--- src/rtl/bound_flasher_pkg.sv ---
`default_nettype none
// bound_flasher_pkg -- sequencer state type, level-width helper, default sweep table.
// Rev 1.0
package bound_flasher_pkg;

  typedef enum logic [0:0] {
    IDLE = 1'b0,
    RUN  = 1'b1
  } state_t;

  function automatic int lw_f(input int n_led);
    return $clog2(n_led + 1);
  endfunction

  localparam int DEF_N_LED   = 16;
  localparam int DEF_N_PHASE = 6;
  // Phase 0 in the LSBs: 16, 6, 11, 0, 6, 0
  localparam logic [29:0] DEF_PH_TARGET = {5'd0, 5'd6, 5'd0, 5'd11, 5'd6, 5'd16};
  localparam logic [16:0] DEF_KICK_MASK = 17'h00041;

endpackage
`default_nettype wire

--- src/rtl/bound_flasher_gen_flick_sync.sv ---
`default_nettype none
// flick_sync -- two-flop synchroniser for the active-low flick button; clears to "not pressed".
// Rev 1.0
module flick_sync (
  input  logic clk,
  input  logic reset,
  input  logic flick,
  output logic pressed
);

  logic s1;
  logic s2;

  always_ff @(posedge clk or negedge reset) begin
    if (!reset) begin
      s1 <= 1'b1;
      s2 <= 1'b1;
    end else begin
      s1 <= flick;
      s2 <= s1;
    end
  end

  assign pressed = ~s2;

endmodule
`default_nettype wire

--- src/rtl/bound_flasher_gen.sv ---
`default_nettype none
// bound_flasher_gen -- table-driven up/down thermometer lamp sequencer with kickback and looping.
// Rev 1.0
module bound_flasher_gen
  import bound_flasher_pkg::*;
#(
  parameter int                              N_LED     = DEF_N_LED,
  parameter int                              N_PHASE   = DEF_N_PHASE,
  parameter logic [N_PHASE*lw_f(N_LED)-1:0]  PH_TARGET = DEF_PH_TARGET,
  parameter logic [N_LED:0]                  KICK_MASK = DEF_KICK_MASK,
  parameter int                              DIV       = 1
) (
  input  logic                       clk,
  input  logic                       reset,
  input  logic                       flick,
  input  logic                       loop_en,
  output logic [N_LED-1:0]           lamp,
  output logic [lw_f(N_LED)-1:0]     level,
  output logic [$clog2(N_PHASE)-1:0] phase_idx,
  output logic                       busy,
  output logic                       done
);

  localparam int LW = lw_f(N_LED);
  localparam int PW = $clog2(N_PHASE);
  localparam int CW = (DIV > 1) ? $clog2(DIV) : 1;

  if (N_LED < 1 || N_PHASE < 2 || (N_PHASE % 2) != 0 || DIV < 1) begin : g_bad_param
    $error("bound_flasher_gen: N_LED, N_PHASE or DIV out of range");
  end

  // Each entry must move away from its predecessor in its sweep direction (wrapping for loops).
  for (genvar p = 0; p < N_PHASE; p++) begin : g_table_chk
    localparam int TGT  = int'(PH_TARGET[p*LW +: LW]);
    localparam int PREV = int'(PH_TARGET[((p == 0) ? N_PHASE - 1 : p - 1)*LW +: LW]);
    if (TGT > N_LED || (((p % 2) == 0) ? (TGT <= PREV) : (TGT >= PREV))) begin : g_bad_entry
      $error("bound_flasher_gen: PH_TARGET entry breaks range or alternation");
    end
  end

  state_t           state;
  state_t           state_n;
  logic [LW-1:0]    level_n;
  logic [LW-1:0]    tgt;
  logic [LW-1:0]    lvl_inc;
  logic [LW-1:0]    lvl_dec;
  logic [PW-1:0]    phase_n;
  logic [CW-1:0]    cnt;
  logic [CW-1:0]    cnt_n;
  logic [N_LED-1:0] lamp_n;
  logic             fl;
  logic             tick;
  logic             advance;
  logic             done_n;

  flick_sync u_sync (
    .clk     (clk),
    .reset   (reset),
    .flick   (flick),
    .pressed (fl)
  );

  always_ff @(posedge clk or negedge reset) begin
    if (!reset) begin
      state     <= IDLE;
      level     <= '0;
      phase_idx <= '0;
      cnt       <= '0;
      lamp      <= '0;
      done      <= 1'b0;
    end else begin
      state     <= state_n;
      level     <= level_n;
      phase_idx <= phase_n;
      cnt       <= cnt_n;
      lamp      <= lamp_n;
      done      <= done_n;
    end
  end

  assign tgt     = PH_TARGET[phase_idx*LW +: LW];
  assign tick    = (cnt == CW'(DIV - 1));
  assign lvl_inc = level + LW'(1);
  assign lvl_dec = level - LW'(1);

  always_comb begin
    state_n = state;
    level_n = level;
    phase_n = phase_idx;
    cnt_n   = cnt;
    done_n  = 1'b0;
    advance = 1'b0;
    case (state)
      IDLE: begin
        if (fl) begin
          state_n = RUN;
          phase_n = '0;
          cnt_n   = '0;
        end
      end
      RUN: begin
        cnt_n = tick ? '0 : cnt + CW'(1);
        if (tick) begin
          if (!phase_idx[0]) begin
            level_n = lvl_inc;
            advance = (lvl_inc == tgt);
          end else begin
            level_n = lvl_dec;
            // Kickback beats completion, so a held button can keep a run alive on the last phase
            if (KICK_MASK[lvl_dec] && fl) begin
              phase_n = phase_idx - PW'(1);
            end else begin
              advance = (lvl_dec == tgt);
            end
          end
          if (advance) begin
            if (phase_idx != PW'(N_PHASE - 1)) begin
              phase_n = phase_idx + PW'(1);
            end else if (loop_en) begin
              phase_n = '0;
            end else begin
              state_n = IDLE;
              level_n = '0;
              phase_n = '0;
              done_n  = 1'b1;
            end
          end
        end
      end
      default: state_n = IDLE;
    endcase
  end

  for (genvar k = 0; k < N_LED; k++) begin : g_therm
    assign lamp_n[k] = (level_n > LW'(k));
  end

  always_comb begin
    busy = (state == RUN);
  end

endmodule
`default_nettype wire

--- config.mk ---
export PLATFORM = asap7
export DESIGN_NAME = bound_flasher_gen
export DESIGN_NICKNAME = d
export VERILOG_FILES = /design/src/rtl/bound_flasher_pkg.sv /design/src/rtl/bound_flasher_gen_flick_sync.sv /design/src/rtl/bound_flasher_gen.sv
export SDC_FILE = /design/constraint.sdc
export NUM_CORES = 1
export LEC_CHECK = 0
export CAP_MARGIN = 20
export CORE_MARGIN = 3
export CORE_UTILIZATION = 30
export CORNER = TC
export DETAILED_ROUTE_END_ITERATION = 8
export DONT_BUFFER_PORTS = 1
export PLACE_DENSITY_LB_ADDON = 0.05
export SETUP_SLACK_MARGIN = 30.0
export SLEW_MARGIN = 20
export SYNTH_ARGS = -nofsm -noshare
export SYNTH_HDL_FRONTEND = slang
export SYNTH_SLANG_ARGS = --single-unit
--- constraint.sdc ---
# times in ps, capacitances in fF
create_clock -name clk -period 510 [get_ports clk]
set_input_delay 153 -clock clk [delete_from_list [all_inputs] [get_ports clk]]
set_output_delay 153 -clock clk [all_outputs]
set_load 5 [all_outputs]
==> results by stage <==
Outcome:
- The flow ran to the end, and the final reports show no timing, DRC or antenna violations.

Setup path:
- In this run the worst path has a maximum fanout of 12.
- The signal arrival time at the worst endpoint is 224 ps.
- The capturing point of the worst reg2reg path is phase_idx[1].
- The worst setup path is launched from a register.
- The number of cells on the worst reg-to-reg path is 7.
- The cell family contributing the most delay on the critical path is flip-flops.
- The worst-case register-to-register setup slack is 144 ps.
- The critical path goes through INVx2.
- The slowest stage of the critical path belongs to the cell DFFASRHQNx1_ASAP7_75t_R.
- The endpoint required time on the critical path is 357 ps.
- The largest incremental delay on the critical path is 109 ps.
- The worst setup path is captured at an output port.
- The critical path in this run is classified as reg2out.
- The startpoint of the most critical register-to-register path is level[0].
- The number of buffers and inverters on the critical path is 1.

Power and ir drop:
- The reported leakage power is 15.3 nW.
- The power density over the cells is 14600 mW/mm².
- The maximum VDD drop is 1.79 mV.
- The total power is 353 µW.

Clock network:
- The clock drives 27 sinks.
- The CTS tree is built.
- The maximum level of the CTS H-tree is 1.
- After clock tree synthesis, the clock-pin slew on the worst setup and hold paths is 50 ps.
- At the later pin of the worst-skew pair, clock insertion delay measures 54 ps.
- The number of buffers added by the clock tree synthesis step is 3.
- The total of cells resized after clock tree synthesis is 0.
- The maximum number of buffers from clock root to sink is 2.
- The clock tree root buffer cell is BUFx2_ASAP7_75t_R.
- Post-CTS timing repair inserted 0 buffers for setup.
- Buffers inserted to repair hold after CTS numbered 0.

Synthesis:
- After synthesis the netlist holds a flip-flop and latch count of 27.
- The most repeated cell in the gate-level netlist after synthesis is DFFASRHQNx1_ASAP7_75t_R.
- Summed over its instances, the top area cell type makes up 46.1% of the synthesized netlist area.
- For this run, the number of Yosys warnings is 1.
- By area the synthesized netlist is led by DFFASRHQNx1_ASAP7_75t_R, XNOR2x2_ASAP7_75t_R, AO21x1_ASAP7_75t_R.
- The biggest area contributor in the post-synthesis netlist is DFFASRHQNx1_ASAP7_75t_R.
- The average size of a mapped cell is 0.144 µm².
- Of all flip-flops after synthesis, the portion carrying an async set or reset was 100%.
- The primary flip-flop cell chosen by synthesis mapping is DFFASRHQNx1_ASAP7_75t_R.
- The synthesized instance count is 154.
- The synthesized area is 22.2 µm².
- The number of distinct library cells after synthesis is 30.
- By count the netlist is led by DFFASRHQNx1_ASAP7_75t_R, INVx1_ASAP7_75t_R, AO21x1_ASAP7_75t_R, OR2x2_ASAP7_75t_R, XNOR2x2_ASAP7_75t_R.
- Summing the sequential cell areas from Yosys gives 46.1% of the chip area.

GRT:
- The M2 usage in global routing is 5.83%.
- The maximum number of pins on one net before global-route repair is 28.
- The aggregate global routing overflow is 0.
- The total global-route track usage is 2.58%.
- The via count of the first global-routing pass is 1187.
- M2 is the most crowded layer.
- The first global-routing pass estimated 690 µm of wire.
- Global routing used 4.27% of the available M3 tracks.
- Global routing used 1.85% of the available M4 tracks.

Final layout:
- The final design instance area without fill is 24.2 µm².
- Relative to the synthesized area, the layout overhead comes to 9.12%.
- The final core area utilization is 35.1%.
- The share of layout cells above drive strength 1 is 25.3%.
- 0 antenna diodes ended up in the layout.
- The number of nets in the final layout is 179.
- Counting the fill cells in the layout gives 343.

Route:
- The detailed router placed 1285 vias in this run.
- The remaining antenna violation count after routing is 0.
- After detailed routing, the number of remaining DRC violations is 0.
- The sum of routed wire length over all layers is 446 µm.
- Using the TritonRoute via totals, the vias-per-cell ratio works out to 5.49.
- The number of optimization iterations in the first detailed-route pass is 3.
- The detailed router finished its first iteration with 19 violations.
- After detailed routing, the average wire length per cell comes to 1.91 µm.

Timing:
- The number of hold violations in the final report is 0.
- The transition time of the tightest slew-check pin is 109 ps.
- Derived from the worst setup path, the maximum achievable clock frequency is 2650 MHz.
- The worst slack on hold paths is 44.7 ps.
- Setup repair after global routing left no endpoint under its margin.
- The max-slew violation count is 0.
- The normalized max-slew margin is 66.0%.
- The share of the clock period used by the worst path after layout is 73.9%.
- Counting I/O delays and the setup requirement, the final critical path takes 377 ps.
- Setup violations remaining at the end of the flow were counted as 0.
- The accumulated negative setup slack is 0 ps.
- The worst setup skew after layout is 5.63 ps.

Worst hold path:
- The worst hold-check path type is reg2reg.
- Counting instances, the worst hold path has a depth of 1.
- The worst hold path terminates at u_sync.s2.
- The startpoint of the lowest-slack hold path is u_sync.s1.

Placed design:
- The detailed-placement wirelength estimate is 354 µm.
- The total cell area at the placement stage is 23.9 µm².
- The count of port buffers added during placement is 0.
- Routability-driven placement finished with a final weighted congestion of 0.512.

Floorplanning:
- The initial utilization of the core area, before any placement, comes to 32.2%.
- Measured along the y axis, the die boundary spans 14.6 µm.
- From left edge to right edge, the die measures 14.6 µm.
- The number of rows created at floorplan is 30.
- The floorplan die area is 213 µm².
- Pin placement for this block handled 30 I/O pins.
- The floorplan core area is 69.1 µm².

Flow run:
- The tool flagged a number of max-cap violations equal to 0.
-- stage by stage --
stage          cells  worst slack [ps]
6_report         234               133
4_1_cts          234               130
3_3_place_gp     230               152
2_1_floorplan    180               194
5_1_grt          234               122
3_5_place_dp     230               146
-- how the worst max path moves through the flow --
stage | start | to | slack [ps] | depth (start not counted)
floorplan | level[0] | phase_idx[1] | 194 | 8
global placement | level[0] | phase_idx[1] | 152 | 7
detailed placement | level[0] | phase_idx[1] | 146 | 7
CTS | phase_idx[0] | phase_idx[0] | 130 | 1
global route | busy | busy | 122 | 1
finish | phase_idx[0] | phase_idx[0] | 133 | 1
-- report_power, final --
part / switching [mW] / internal [mW] / total, mW
Clock: 0.0206 / 0.00717 / 0.0278
Combinational: 0.121 / 0.0884 / 0.209
Sequential: 0.0233 / 0.0928 / 0.116
Total: 0.164 / 0.188 / 0.353
-- cell usage in the layout (no fill, tap or decap), drive strengths merged --
master and n:
AO21 17, OR4 1, NAND2 9, INV 28, OA211 1, OR3 9, AND2 5, XNOR2 13
OR2 11, OR5 2, AND4 3, BUF 3, AND5 1, OAI21 1, OA22 1, DFFASRHQN 27
AND3 3, OA21 4, XOR2 3, TIEHI 27, AOI211 1, NOR2 4
-- cells by family after synthesis --
group                     Yosys count  synth area share [%]
other                               1                 0.197
DFF                                27                  46.1
buffers and inverters              37                  10.6
AOI/OAI and AO/OA                  25                  11.2
and+or+nand+nor                    48                  20.1
xor gates and xnor gates           16                  11.7
-- state kept, by name, summed over array words and instances, names as in the netlist --
name and cells:
busy 1, done 1, lamp 16, level 4, phase_idx 3, u_sync.s1 1
u_sync.s2 1
-- metal layers --
layer / part of all wire [%] / vias to the layer above / wire length [µm]
M7: 0 / - / 0
M6: 0 / 0 / 0
M5: 3.8 / 0 / 17
M4: 14 / 20 / 62
M3: 41 / 58 / 181
M2: 41 / 719 / 185
M1: - / 488 / -
-- final cells by class --
type / count / area (µm²) / share of cell area, %
Clock inverter: 1 / 0.0875 / 0.361
Inverter: 27 / 1.20 / 4.93
Clock buffer: 3 / 0.219 / 0.902
Sequential cell: 27 / 10.2 / 42.2
Multi-Input combinational cell: 89 / 9.58 / 39.5
Tie cell: 27 / 1.18 / 4.87
Tap cell: 60 / 1.75 / 7.22
-- worst register-to-register path: cells and delay by family (launching register included) --
kind	cells	stage delay [ps]
buffers and inverters	1	59
and+or+nand+nor	4	135
DFF	1	105
AOI/OAI and AO/OA	2	58
(Power assumes the default switching activity.)
